===== src/rtl/display_time_decoder_pkg.sv =====
// Shared constants, types and helpers for the seven-segment time read-back block.
package display_time_decoder_pkg;

   localparam int unsigned SEG_W  = 7;
   localparam int unsigned BCD_W  = 4;
   localparam int unsigned DIGITS = 6;
   localparam int unsigned WORD_W = SEG_W * DIGITS;
   localparam int unsigned IDX_W  = 3;
   localparam int unsigned OFS_W  = 6;

   // Active-low gfedcba patterns for the decimal digits.
   localparam logic [SEG_W-1:0] SEG_0 = 7'b1000000;
   localparam logic [SEG_W-1:0] SEG_1 = 7'b1111001;
   localparam logic [SEG_W-1:0] SEG_2 = 7'b0100100;
   localparam logic [SEG_W-1:0] SEG_3 = 7'b0110000;
   localparam logic [SEG_W-1:0] SEG_4 = 7'b0011001;
   localparam logic [SEG_W-1:0] SEG_5 = 7'b0010010;
   localparam logic [SEG_W-1:0] SEG_6 = 7'b0000011;
   localparam logic [SEG_W-1:0] SEG_7 = 7'b1111000;
   localparam logic [SEG_W-1:0] SEG_8 = 7'b0000000;
   localparam logic [SEG_W-1:0] SEG_9 = 7'b0011000;

   typedef enum logic [1:0] {
      ST_IDLE   = 2'd0,
      ST_STABLE = 2'd1,
      ST_DECODE = 2'd2,
      ST_CHECK  = 2'd3
   } state_e;

   localparam logic [1:0] ERR_NONE    = 2'b00;
   localparam logic [1:0] ERR_SEG     = 2'b01;
   localparam logic [1:0] ERR_RANGE   = 2'b10;
   localparam logic [1:0] ERR_TIMEOUT = 2'b11;

   // Bit offset of each field in decode order: S units, S tens, M units, M tens, H units, H tens.
   localparam logic [OFS_W-1:0] OFS_S_UNITS = 6'd0;
   localparam logic [OFS_W-1:0] OFS_S_TENS  = 6'd7;
   localparam logic [OFS_W-1:0] OFS_M_UNITS = 6'd14;
   localparam logic [OFS_W-1:0] OFS_M_TENS  = 6'd21;
   localparam logic [OFS_W-1:0] OFS_H_UNITS = 6'd28;
   localparam logic [OFS_W-1:0] OFS_H_TENS  = 6'd35;

   // Map a digit index to the LSB of its field in the display word.
   function automatic logic [OFS_W-1:0] field_lsb(input logic [IDX_W-1:0] idx);
      logic [OFS_W-1:0] ofs;
      case (idx)
         3'd0:    ofs = OFS_S_UNITS;
         3'd1:    ofs = OFS_S_TENS;
         3'd2:    ofs = OFS_M_UNITS;
         3'd3:    ofs = OFS_M_TENS;
         3'd4:    ofs = OFS_H_UNITS;
         default: ofs = OFS_H_TENS;
      endcase
      return ofs;
   endfunction

   // tens*10 + units using shifts only.
   function automatic logic [6:0] bcd_pair(input logic [BCD_W-1:0] tens, input logic [BCD_W-1:0] units);
      return (7'(tens) << 3) + (7'(tens) << 1) + 7'(units);
   endfunction

endpackage


===== src/rtl/display_time_decoder_seg7_to_bcd.sv =====
// Combinational seven-segment pattern to BCD digit decoder with legality flag.
module seg7_to_bcd
   import display_time_decoder_pkg::*;
(
   input  logic [SEG_W-1:0] seg_i,
   output logic [BCD_W-1:0] digit_o,
   output logic             legal_o
);

   // Exact-match lookup; anything outside the ten codes is illegal.
   always_comb begin
      digit_o = 4'd0;
      legal_o = 1'b1;
      case (seg_i)
         SEG_0:   digit_o = 4'd0;
         SEG_1:   digit_o = 4'd1;
         SEG_2:   digit_o = 4'd2;
         SEG_3:   digit_o = 4'd3;
         SEG_4:   digit_o = 4'd4;
         SEG_5:   digit_o = 4'd5;
         SEG_6:   digit_o = 4'd6;
         SEG_7:   digit_o = 4'd7;
         SEG_8:   digit_o = 4'd8;
         SEG_9:   digit_o = 4'd9;
         default: legal_o = 1'b0;
      endcase
   end

endmodule


===== src/rtl/display_time_decoder.sv =====
// Recovers binary HH:MM:SS from the six-digit seven-segment display word.
module display_time_decoder
   import display_time_decoder_pkg::*;
#(
   parameter int unsigned STABLE_SAMPLES = 3,
   parameter int unsigned TIMEOUT_CYCLES = 255
) (
   input  logic              clock,
   input  logic              reset,
   input  logic [WORD_W-1:0] display,
   input  logic              sample_en,
   output logic              busy,
   output logic [4:0]        hr,
   output logic [5:0]        min,
   output logic [5:0]        sec,
   output logic              time_valid,
   output logic              time_error,
   output logic [1:0]        err_code
);

   localparam int unsigned STAB_W = $clog2(STABLE_SAMPLES + 1);
   localparam int unsigned TMO_W  = $clog2(TIMEOUT_CYCLES + 1);

   state_e                         state_q, state_d;
   logic [WORD_W-1:0]              shadow_q, shadow_d;
   logic [STAB_W-1:0]              stab_q, stab_d;
   logic [TMO_W-1:0]               tmo_q, tmo_d;
   logic [IDX_W-1:0]               idx_q, idx_d;
   logic [DIGITS-1:0][BCD_W-1:0]   digits_q, digits_d;
   logic                           seg_err_q, seg_err_d;
   logic                           busy_q, busy_d;
   logic [4:0]                     hr_q, hr_d;
   logic [5:0]                     min_q, min_d;
   logic [5:0]                     sec_q, sec_d;
   logic                           valid_q, valid_d;
   logic                           error_q, error_d;
   logic [1:0]                     err_q, err_d;

   logic [SEG_W-1:0]  field_c;
   logic [BCD_W-1:0]  bcd_c;
   logic              legal_c;
   logic [STAB_W-1:0] stab_inc_c;
   logic [TMO_W-1:0]  tmo_inc_c;
   logic              range_err_c;

   assign field_c    = shadow_q[field_lsb(idx_q) +: SEG_W];
   assign stab_inc_c = stab_q + STAB_W'(1);
   assign tmo_inc_c  = tmo_q + TMO_W'(1);
   assign range_err_c = (digits_q[1] > 4'd5) || (digits_q[3] > 4'd5) ||
                        (digits_q[5] > 4'd2) ||
                        ((digits_q[5] == 4'd2) && (digits_q[4] > 4'd3));

   seg7_to_bcd u_seg7_to_bcd (
      .seg_i   (field_c),
      .digit_o (bcd_c),
      .legal_o (legal_c)
   );

   // Next-state and output logic for the sample/stabilise/decode/check sequence.
   always_comb begin
      state_d   = state_q;
      shadow_d  = shadow_q;
      stab_d    = stab_q;
      tmo_d     = tmo_q;
      idx_d     = idx_q;
      digits_d  = digits_q;
      seg_err_d = seg_err_q;
      busy_d    = busy_q;
      hr_d      = hr_q;
      min_d     = min_q;
      sec_d     = sec_q;
      err_d     = err_q;
      valid_d   = 1'b0;
      error_d   = 1'b0;
      case (state_q)
         ST_IDLE: begin
            if (sample_en) begin
               shadow_d = display;
               stab_d   = '0;
               tmo_d    = '0;
               busy_d   = 1'b1;
               state_d  = ST_STABLE;
            end
         end
         ST_STABLE: begin
            tmo_d = tmo_inc_c;
            if (tmo_inc_c == TMO_W'(TIMEOUT_CYCLES)) begin
               error_d = 1'b1;
               err_d   = ERR_TIMEOUT;
               busy_d  = 1'b0;
               state_d = ST_IDLE;
            end else if (display == shadow_q) begin
               stab_d = stab_inc_c;
               if (stab_inc_c == STAB_W'(STABLE_SAMPLES)) begin
                  idx_d     = '0;
                  seg_err_d = 1'b0;
                  state_d   = ST_DECODE;
               end
            end else begin
               shadow_d = display;
               stab_d   = '0;
            end
         end
         ST_DECODE: begin
            digits_d[idx_q] = bcd_c;
            if (!legal_c) seg_err_d = 1'b1;
            if (idx_q == IDX_W'(DIGITS - 1)) state_d = ST_CHECK;
            else                             idx_d   = idx_q + IDX_W'(1);
         end
         ST_CHECK: begin
            busy_d  = 1'b0;
            state_d = ST_IDLE;
            if (seg_err_q) begin
               error_d = 1'b1;
               err_d   = ERR_SEG;
            end else if (range_err_c) begin
               error_d = 1'b1;
               err_d   = ERR_RANGE;
            end else begin
               sec_d   = 6'(bcd_pair(digits_q[1], digits_q[0]));
               min_d   = 6'(bcd_pair(digits_q[3], digits_q[2]));
               hr_d    = 5'(bcd_pair(digits_q[5], digits_q[4]));
               err_d   = ERR_NONE;
               valid_d = 1'b1;
            end
         end
         default: state_d = ST_IDLE;
      endcase
   end

   // State and output registers with synchronous reset.
   always_ff @(posedge clock) begin
      if (reset) begin
         state_q   <= ST_IDLE;
         shadow_q  <= '0;
         stab_q    <= '0;
         tmo_q     <= '0;
         idx_q     <= '0;
         digits_q  <= '0;
         seg_err_q <= 1'b0;
         busy_q    <= 1'b0;
         hr_q      <= '0;
         min_q     <= '0;
         sec_q     <= '0;
         valid_q   <= 1'b0;
         error_q   <= 1'b0;
         err_q     <= ERR_NONE;
      end else begin
         state_q   <= state_d;
         shadow_q  <= shadow_d;
         stab_q    <= stab_d;
         tmo_q     <= tmo_d;
         idx_q     <= idx_d;
         digits_q  <= digits_d;
         seg_err_q <= seg_err_d;
         busy_q    <= busy_d;
         hr_q      <= hr_d;
         min_q     <= min_d;
         sec_q     <= sec_d;
         valid_q   <= valid_d;
         error_q   <= error_d;
         err_q     <= err_d;
      end
   end

   assign busy       = busy_q;
   assign hr         = hr_q;
   assign min        = min_q;
   assign sec        = sec_q;
   assign time_valid = valid_q;
   assign time_error = error_q;
   assign err_code   = err_q;

endmodule


===== config.mk =====
export PLATFORM = asap7
export DESIGN_NAME = display_time_decoder
export DESIGN_NICKNAME = d
export VERILOG_FILES = /design/src/rtl/display_time_decoder_pkg.sv /design/src/rtl/display_time_decoder_seg7_to_bcd.sv /design/src/rtl/display_time_decoder.sv
export SDC_FILE = /design/constraint.sdc
export NUM_CORES = 1
export LEC_CHECK = 0
export BUFFER_PORTS_ARGS = -buffer_cell BUFx2_ASAP7_75t_R
export CAP_MARGIN = 40
export CORE_MARGIN = 3
export CORE_UTILIZATION = 50
export CORNER = WC
export DETAILED_ROUTE_END_ITERATION = 6
export GPL_TIMING_DRIVEN = 0
export PLACE_DENSITY = 0.78
export SLEW_MARGIN = 15
export SYNTH_ARGS = -nofsm -noshare
export SYNTH_HDL_FRONTEND = slang
export SYNTH_SLANG_ARGS = --single-unit

===== constraint.sdc =====
# times in ps, capacitances in fF
create_clock -name clock -period 1080 [get_ports clock]
set_clock_uncertainty 10 [all_clocks]
set_input_delay 162 -clock clock [delete_from_list [all_inputs] [get_ports clock]]
set_output_delay 162 -clock clock [all_outputs]
set_load 2 [all_outputs]

# Word-level counts from Yosys, hierarchy flattened
# Cells that the tools add are included.
totals:
  latch_bits: 0
  word_cells: 137
  register_bits: 104
  mem_bits_rw: 0
  output_inout_bits: 22
  in_bits: 45
  n_memories: 0
  rom_bits: 0
op_classes:
  n_mux: 44
  n_div: 0
  n_bitwise: 3
  n_eq_ne: 32
  n_reduce_logical: 23
  add_sub_neg: 9
  n_shift: 1
  n_lt_le_gt_ge: 6
  n_mul: 0
op_table:
  columns: ["operator", "n"]
  rows:
  - ["2-to-1 mux 42 bit", 3]
  - ["one-hot mux 42 bit (2 select lines)", 1]
  - ["== test 42 bit", 1]
  - ["indexed part select 42 x 7 -> 7 bit", 1]
  - ["one-hot mux 4 bit (9 select lines)", 1]
  - ["one-hot mux 6 bit (5 select lines)", 1]
  - ["bitwise mux 24 bit", 1]
  - ["2-to-1 mux 2 bit", 11]
  - ["== test 7 x 5 -> 1 bit (second input constant)", 3]
  - ["== test 7 bit (second input constant)", 3]
  - ["!= test 2 bit (second input constant)", 9]
  - ["one-hot mux 8 bit (2 select lines)", 1]
  - ["== test 7 x 6 -> 1 bit (second input constant)", 2]
  - ["adder 6 x 4 -> 6 bit", 2]
  - ["adder 6 x 5 -> 6 bit", 2]
  - ["demux 4 bit (select 3 bit)", 1]
  - ["2-to-1 mux 3 bit", 4]
  - ["2-to-1 mux 1 bit", 11]
  - ["AND reduction 5 bit", 2]
  - ["OR reduction 10 bit", 1]
  - ["AND reduction 3 bit", 3]
  - ["adder 8 x 1 -> 8 bit (second input constant)", 1]
  - ["== test 8 bit (second input constant)", 1]
  - ["> comparator 4 x 2 -> 1 bit (second input constant)", 2]
  - ["other kinds (33)", 50]

# Depth between registers and ports, before layout
# Gate-level depths: netlist of run 1.
logic_depth:
  depth_word: 8
  mapped_depth: 11

# Cells and area by module
# From an unflattened synthesis of run 1, not the netlist that was laid out.
hier_totals:
  cells_unflattened: 846
  hier_area_um2: 110.998
modules_own_cells:
  columns: ["module", "instances", "cells_each", "area_each_um2", "seq_area_each_um2"]
  rows:
  - ["display_time_decoder", 1, 807, 106.769, 30.326]
  - ["seg7_to_bcd", 1, 39, 4.228, 0.000]

# Least setup slack after synthesis of run 1
# Ideal clock, no wire load.
synth_path:
  path_type: "input -> register"
  startpoint: "input port display[1]"
  endpoint: "register shadow_q[0]"
  arrival_ps: 656.5
  setup_ps: 26.8
  path_buffers: 3
  cell_stages: 10
  setup_slack_ps: 386.6
  path_cell_list: "XNOR2x2 > OR4x1 > OR5x1 > OR5x1 > OR4x1 > NAND2x1 > BUFx6f > BUFx2 > OA211x2 > BUFx6f"
synth_via:
  elab_chain_len: 3
synth_lines:
  columns: ["element", "line", "rtl"]
  rows:
  - ["start, declared", "display_time_decoder.sv:10", "input logic [WORD_W-1:0] display,"]
  - ["== test 42 bit", "display_time_decoder.sv:92", "end else if (display == shadow_q) begin"]
  - ["!= test 2 bit (no line)", null, null]
  - ["AND reduction 4 bit (no line)", null, null]
  - ["end signal, assigned", "display_time_decoder.sv:150", "shadow_q <= shadow_d;"]
  - ["end, declared", "display_time_decoder.sv:25", "logic [WORD_W-1:0] shadow_q, shadow_d;"]
# No other way between the ends.
# A chain may end at the register's enable or synchronous reset.

# Worst setup path in the final report of run 1
layout_path:
  startpoint: "register shadow_q[25]"
  endpoint: "register shadow_q[6]"
layout_via:
  elab_chain_len: 3
layout_lines:
  columns: ["element", "line"]
  rows:
  - ["== test 42 bit", "display_time_decoder.sv:92"]
  - ["!= test 2 bit (no line)", null]
  - ["AND reduction 4 bit (no line)", null]
# No other way between the ends.

==> results of run 1 <==
==> per-layer routing <==
| metal | share of wire (%) | up-vias | track usage [%] | wire length [um] |
|---|---|---|---|---|
| M1 | - | 2555 | - | - |
| M2 | 36 | 3551 | 12.4 | 721 |
| M3 | 48 | 388 | 12.2 | 968 |
| M4 | 12 | 71 | 2.97 | 236 |
| M5 | 5.0 | 0 | 2.68 | 101 |
| M6 | 0 | 0 | 0 | 0 |
| M7 | 0 | - | 0 | 0 |
==> power by group <==
group | internal (uW) | total (uW) | switching, uW
logic | 43.7 | 77.8 | 33.0
registers | 101 | 110 | 8.42
clock network | 21.9 | 54.8 | 32.8
total | 166 | 242 | 74.3
==> worst paths after layout <==
kind / from / end / slack, ps / cells after the start
worst max-delay path: shadow_q[25]$_SDFFE_PP0P_ / shadow_q[6]$_SDFFE_PP0P_ / 389 / 10
worst min-delay path: err_code[1]$_SDFFE_PP0P_ / err_code[1]$_SDFFE_PP0P_ / 78 / 1
worst max register to register: shadow_q[25]$_SDFFE_PP0P_ / shadow_q[6]$_SDFFE_PP0P_ / 389 / 10
worst min register to register: err_code[1]$_SDFFE_PP0P_ / err_code[1]$_SDFFE_PP0P_ / 78 / 1
==> stage by stage <==
| stage | instances | setup slack (ps) | instance area (um2) |
|---|---|---|---|
| after floorplan | 727 | 387 | 93.6 |
| after global placement | 890 | 312 | 101 |
| after detailed placement | 890 | 311 | 101 |
| after CTS | 905 | 389 | 104 |
| after global routing | 905 | 371 | 104 |
| final | 905 | 389 | 104 |
==> worst max-delay path: stages (launching register included) <==
cell,delay (ps)
DFFHQNx1,105
XNOR2x2,65
OR4x1,57
OR5x1,60
OR5x1,76
OR4x1,80
NAND2x1,35
BUFx6f,45
BUFx2,57
OA211x2,54
BUFx6f,24
==> layout make-up <==
type / instances / area, um2 / area share (%)
Multi-Input combinational cell: 445 / 49.0 / 47.4
Sequential cell: 104 / 30.3 / 29.3
Tap cell: 98 / 2.86 / 2.76
Buffer: 124 / 11.9 / 11.5
Clock inverter: 5 / 0.933 / 0.901
Timing Repair Buffer: 65 / 4.74 / 4.58
Inverter: 54 / 2.36 / 2.28
Clock buffer: 10 / 1.36 / 1.31
==> cell usage after synthesis <==
cell      instances
AOI211x1          2
OR5x1             5
DFFHQNx1        104
BUFx12f           3
OA21x2           13
OR3x1            23
OR4x1            20
AND2x2           14
BUFx3             3
BUFx2            87
AO221x1           6
AOI21x1          10
INVx1            54
AOI221x1          1
NOR2x1           24
OA211x2          89
NAND2x1          94
AND5x1            2
AND3x1           16
OA22x2            1
FAx1              8
OAI21x1           6
OA31x2            1
AO22x1            2
OR2x2             8
AO21x1           29
XNOR2x2          51
AO32x1            4
NAND3x1           1
BUFx6f           31
AND4x1            9
OAI22x1           3
OA222x2           1
AO211x2           1
AOI22x1           1
==> cells in the final DEF, fill, tap and decap left out, drive strengths merged, types with 3 or more instances in the layout <==
cell type / count
AND2: 14
AND3: 16
AND4: 9
AO21: 29
AO221: 6
AO32: 4
AOI21: 10
BUF: 199
DFFHQN: 104
FA: 8
INV: 57
NAND2: 94
NOR2: 24
OA21: 13
OA211: 89
OAI21: 6
OAI22: 3
OR2: 8
OR3: 23
OR4: 20
OR5: 5
XNOR2: 51
==> sequential cells by signal (all words and copies together) (netlist names) <==
signal / cells
busy: 1
digits_q: 24
err_code: 2
hr: 5
idx_q: 3
min: 6
sec: 6
seg_err_q: 1
shadow_q: 42
stab_q: 2
state_q: 2
time_error: 1
time_valid: 1
tmo_q: 8
==> cells by family (layout without fill, tap and decap cells) <==
kind of cell             count (synthesis)  count (layout)  share of synthesized area [%]
buffers and inverters                  178             258                           15.2
XOR/XNOR                                51              51                           8.74
adder cells (fa/ha/maj)                  8               8                           1.74
AO/OA/AOI/OAI                          170             170                           21.0
flip-flops                             104             104                           32.4
AND/OR/NAND/NOR                        216             216                           20.9
==> flow_metrics.env, run 1 <==
export IMPL_viasPerCell=7.25
export IMPL_finalCriticalPeriod_ps=691
export IMPL_grt_max_degree=19
export IMPL_clockBufferDepth=2
export IMPL_wire_per_inst_um=2.24
export IMPL_die_area_um2=387
export IMPL_netlist_area_um2=93.6
export IMPL_status="finished clean"
export IMPL_critical_path_class="flip-flop to flip-flop"
export IMPL_setup_violations=0
export IMPL_ioPinCount=67
export IMPL_syn_avg_cell_area_um2=0.129
export IMPL_core_area_um2=180
export IMPL_layout_drive_gt1_share_pct=47.5
export IMPL_grt_pass1_wl_mm=3.08
export IMPL_tightest_slew_ps=129
export IMPL_endpoint_kind="flip-flop"
export IMPL_ctsResizeCount=0
export IMPL_gr_total_overflow=0
export IMPL_ys_top_cells_by_area="DFFHQNx1 32%, OA211x2 11%, NAND2x1 8.8%"
export IMPL_grt_use_total_pct=6.19
export IMPL_post_dp_hpwl_mm=1.61
export IMPL_ant_nets=0
export IMPL_synth_nets=780
export IMPL_path_clk_slew_ps=48
export IMPL_clk_latency_ps=104
export IMPL_final_nets=856
export IMPL_io_buffers=65
export IMPL_root_buffer="BUFx4"
export IMPL_p_leak_uw=1.40
export IMPL_rsz0062_at_grt="no"
export IMPL_synth_top_area_share_pct=32.4
export IMPL_vias=6565
export IMPL_synth_distinct_cells=35
export IMPL_ys_ff_latch=104
export IMPL_gp_congestion=0.575
export IMPL_final_util_pct=57.5
export IMPL_holdWs_ps=77.8
export IMPL_start_util_pct=52.0
export IMPL_power_uw=242
export IMPL_dr_pass1_iters=4
export IMPL_finalSetupTns_ps=0
export IMPL_syn_inst=727
export IMPL_cp_max_fo=10
export IMPL_grt_pass1_vias=6033
export IMPL_yosys_area_top_type="DFFHQNx1"
export IMPL_cts_sinks=104
export IMPL_cap_violations=0
export IMPL_slew_limit_headroom_pct=59.7
export IMPL_rows=49
export IMPL_area_delta_synth_final_pct=10.6
export IMPL_cts_setup_buffers=0
export IMPL_hold_viol=0
export IMPL_yosysWarnings=1
export IMPL_worstSetupStartpointType="flip-flop"
export IMPL_slew_violations=0
export IMPL_cts_hold_buffers=0
export IMPL_fill_cells=936
export IMPL_tritoncts="built"
export IMPL_ir_drop_uv=786
export IMPL_dieWidth_um=19.7
export IMPL_min_path_type="flip-flop to flip-flop"
export IMPL_fmax_mhz=1450
export IMPL_cp_data_required_time_ps=1152
export IMPL_totalWireLength_mm=2.03
export IMPL_drt_iter0_markers=201
export IMPL_numCtsBuffers=9
export IMPL_die_h_um=19.7
export IMPL_antenna_cells=0
export IMPL_yosysSeqAreaShare_pct=32.4
export IMPL_p_per_area_nw_per_um2=2340
export IMPL_htree_levels=3
export IMPL_drt_drc_violations_left=0
export IMPL_fin_crit_sh_pct=63.9
export IMPL_worstPathArrival_ps=762
(Power assumes the default switching activity.)
==> inputs of run 2 (changes only) <==
--- a/config.mk
+++ b/config.mk
@@ -5,6 +5,7 @@
 export SDC_FILE = /design/constraint.sdc
 export NUM_CORES = 1
 export LEC_CHECK = 0
+export ABC_AREA = 1
 export BUFFER_PORTS_ARGS = -buffer_cell BUFx2_ASAP7_75t_R
 export CAP_MARGIN = 40
 export CORE_MARGIN = 3
@@ -12,7 +13,7 @@
 export CORNER = WC
 export DETAILED_ROUTE_END_ITERATION = 6
 export GPL_TIMING_DRIVEN = 0
-export PLACE_DENSITY = 0.78
+export PLACE_DENSITY = 0.77
 export SLEW_MARGIN = 15
 export SYNTH_ARGS = -nofsm -noshare
 export SYNTH_HDL_FRONTEND = slang
==> constraint.sdc (replaced) <==
# times in ps, capacitances in fF
create_clock -name clock -period 690 [get_ports clock]
set_clock_uncertainty 10 [all_clocks]
set_input_delay 103.5 -clock clock [delete_from_list [all_inputs] [get_ports clock]]
set_output_delay 103.5 -clock clock [all_outputs]
set_load 2 [all_outputs]
==> flow_metrics.env, run 2 <==
export IMPL_status="finished clean"
export IMPL_cap_violations=0
export IMPL_synth_simple_area_share_pct=24.5
export IMPL_synth_top_area_share_pct=28.5
export IMPL_path_clk_slew_ps=51
export IMPL_crit_chain="BUFx4f -> OAI21x1 -> BUFx6f -> INVx3 -> NOR2x2 -> NOR2x1 -> AOI21x1 -> OAI21x1 -> OAI21x1 -> NAND2x1 -> OR2x2 -> OAI22x1 -> NOR2x2 -> NAND3x1 -> AOI21x1"
export IMPL_numCtsBuffers=9
export IMPL_grt_pass1_vias=6657
export IMPL_max_stage_delay_ps=87
export IMPL_ant_nets=0
export IMPL_yosysWarnings=1
export IMPL_reg_largest_list="shadow_q (42), digits_q (24), tmo_q (8)"
export IMPL_synth_distinct_cells=29
export IMPL_tritoncts="built"
export IMPL_finalCriticalPeriod_ps=671
export IMPL_cp_data_required_time_ps=779
export IMPL_crit_slowest_cell="DFFHQNx1"
export IMPL_ir_drop_uv=2420
export IMPL_endpoint_kind="flip-flop"
export IMPL_synth_adder_area_share_pct=1.53
export IMPL_ys_top_cells_by_count="120 x NAND2x1, 113 x INVx1, 104 x DFFHQNx1, 77 x BUFx2, 69 x NOR2x1"
export IMPL_dieWidth_um=20.6
export IMPL_p_per_area_nw_per_um2=6900
export IMPL_rsz0062_at_grt="yes"
export IMPL_p_switching_uw=375
export IMPL_power_internal_uw=443
export IMPL_drt_iter0_markers=165
export IMPL_synth_xor_area_share_pct=8.13
export IMPL_viasPerCell=6.65
export IMPL_min_path_type="input pin to flip-flop"
export IMPL_syn_inst=905
export IMPL_htree_levels=3
export IMPL_core_area_um2=208
export IMPL_rows=53
export IMPL_io_buffers=66
export IMPL_regMostFlops="shadow_q"
export IMPL_async_flop_share_pct=0
export IMPL_cp_max_fo=10
export IMPL_mostFrequentLayoutCell="BUFx2"
export IMPL_root_buffer="BUFx4"
export IMPL_syn_avg_cell_area_um2=0.118
export IMPL_post_dp_hpwl_mm=1.73
export IMPL_totalWireLength_mm=2.11
export IMPL_worstPathArrival_ps=760
export IMPL_area_delta_synth_final_pct=11.4
export IMPL_cts_sinks=104
export IMPL_tightest_slew_ps=159
export IMPL_synth_most_common_cell="NAND2x1"
export IMPL_clk_latency_ps=101
export IMPL_seq_power_share_pct=28.0
export IMPL_hold_viol=0
export IMPL_grt_max_degree=19
export IMPL_ioPinCount=67
export IMPL_gr_total_overflow=0
export IMPL_drt_drc_violations_left=0
export IMPL_final_util_pct=57.1
export IMPL_largest_register_ffs=42
export IMPL_gp_congestion=0.597
export IMPL_synthFlopType="DFFHQNx1"
export IMPL_place_area_um2=114
export IMPL_die_area_um2=424
export IMPL_fin_crit_sh_pct=97.3
export IMPL_yosysSeqAreaShare_pct=28.5
export IMPL_antenna_cells=0
export IMPL_synth_compound_area_share_pct=26.4
export IMPL_start_util_pct=51.3
export IMPL_p_leak_uw=1.48
export IMPL_top_usage_layer="M2"
export IMPL_synth_comb_area_leader="compound AO/OA/AOI/OAI gates"
export IMPL_final_nets=1050
export IMPL_critical_path_class="flip-flop to flip-flop"
export IMPL_dr_pass1_iters=4
export IMPL_vias=7368
export IMPL_most_common_layout_cells="154 x BUFx2, 117 x NAND2x1, 111 x INVx1, 104 x DFFHQNx1, 66 x AOI21x1"
export IMPL_netlist_area_um2=107
export IMPL_grt_pass1_wl_mm=3.30
export IMPL_clockBufferDepth=2
export IMPL_worstSetupStartpointType="flip-flop"
export IMPL_synth_nets=958
export IMPL_sw_frac_of_total_pct=45.8
export IMPL_finalSetupTns_ps=0
export IMPL_die_h_um=20.6
export IMPL_yosys_area_top_type="DFFHQNx1"
export IMPL_clkPwrFrac_pct=9.8
export IMPL_cpMostUsedCell="OAI21x1"
export IMPL_grtUsagem2_pct=13.1
export IMPL_cts_hold_buffers=0
export IMPL_grt_use_m3_pct=11.4
export IMPL_layout_drive_gt1_share_pct=38.2
export IMPL_pwr_share_comb_pct=62.2
export IMPL_ys_ff_latch=104
export IMPL_fmax_mhz=1490
export IMPL_slew_limit_headroom_pct=50.3
export IMPL_ys_top_cells_by_area="DFFHQNx1 28%, NAND2x1 9.9%, AOI21x1 7.2%"
export IMPL_m4_usage_pct=2.44
export IMPL_final_cell_area_um2=119
export IMPL_slew_violations=0
export IMPL_wire_per_inst_um=1.91
export IMPL_grt_use_total_pct=5.88
export IMPL_setup_violations=0
-- run 2: per-stage QoR --
stage	power, uW	hold slack (ps)	std cells	setup WS (ps)
floorplan	665	65.5	905	60.7
CTS	810	34.2	1096	6.90
detailed placement	729	68.7	1077	-6.58
global placement	725	68.3	1077	-4.53
global route	854	30.7	1108	-5.14
finish	820	38.5	1108	18.9
-- run 2: cells by family (layout without fill, tap and decap cells) --
group	after synthesis	count (layout)
AO/OA/AOI/OAI	254	254
flip-flops	104	104
XOR/XNOR	54	54
adder cells (fa/ha/maj)	8	8
buffers and inverters	204	301
AND/OR/NAND/NOR	281	281
-- run 2: worst paths after layout --
| path | to | slack (ps) | startpoint | cells after the start |
|---|---|---|---|---|
| worst min register to register | min[0]$_SDFFE_PP0P_ | 67 | min[0]$_SDFFE_PP0P_ | 1 |
| worst min-delay path | hr[0]$_SDFFE_PP0P_ | 38 | reset | 3 |
| worst max register to register | seg_err_q$_SDFFE_PP0P_ | 19 | idx_q[1]$_SDFFE_PP0P_ | 15 |
| worst max-delay path | seg_err_q$_SDFFE_PP0P_ | 19 | idx_q[1]$_SDFFE_PP0P_ | 15 |
-- run 2: final cells by class --
class | count | area [um2]
Sequential cell | 104 | 30.3
Fill cell | 1124 | 89.2
Clock buffer | 11 | 1.20
Timing Repair Buffer | 82 | 6.15
Multi-Input combinational cell | 597 | 64.9
Clock inverter | 5 | 1.20
Tap cell | 106 | 3.09
Inverter | 117 | 5.23
Buffer | 86 | 6.60
-- run 2: timing repair --
action / in CTS / in global routing
endpoints found under the setup margin: 55 / 54
resized for setup: 9 / 9
gates cloned: 0 / 0
pin swaps: 2 / 4
hold endpoints to repair: 0 / 0
setup buffers: 3 / 13
-- run 2: power by group through the flow --
stage          clock network [uW]  logic, uW  registers, uW
4_1_cts                      81.3        499            230
3_5_place_dp                    0        493            236
2_1_floorplan                   0        435            230
6_report                     80.1        510            230
5_1_grt                      85.3        537            232
3_3_place_gp                    0        489            236
-- run 2: per-layer routing --
metal	part of all wire (%)	routed length, um
M2	40	843
M3	47	991
M4	10	215
M5	3.0	63
M6	0	0
M7	0	0
-- run 2: critical path: cells and delay by family (launching register included) --
family	cells	cell delay [ps]
compound gates	6	193
simple gates	6	245
buf+inv	3	128
flops	1	87
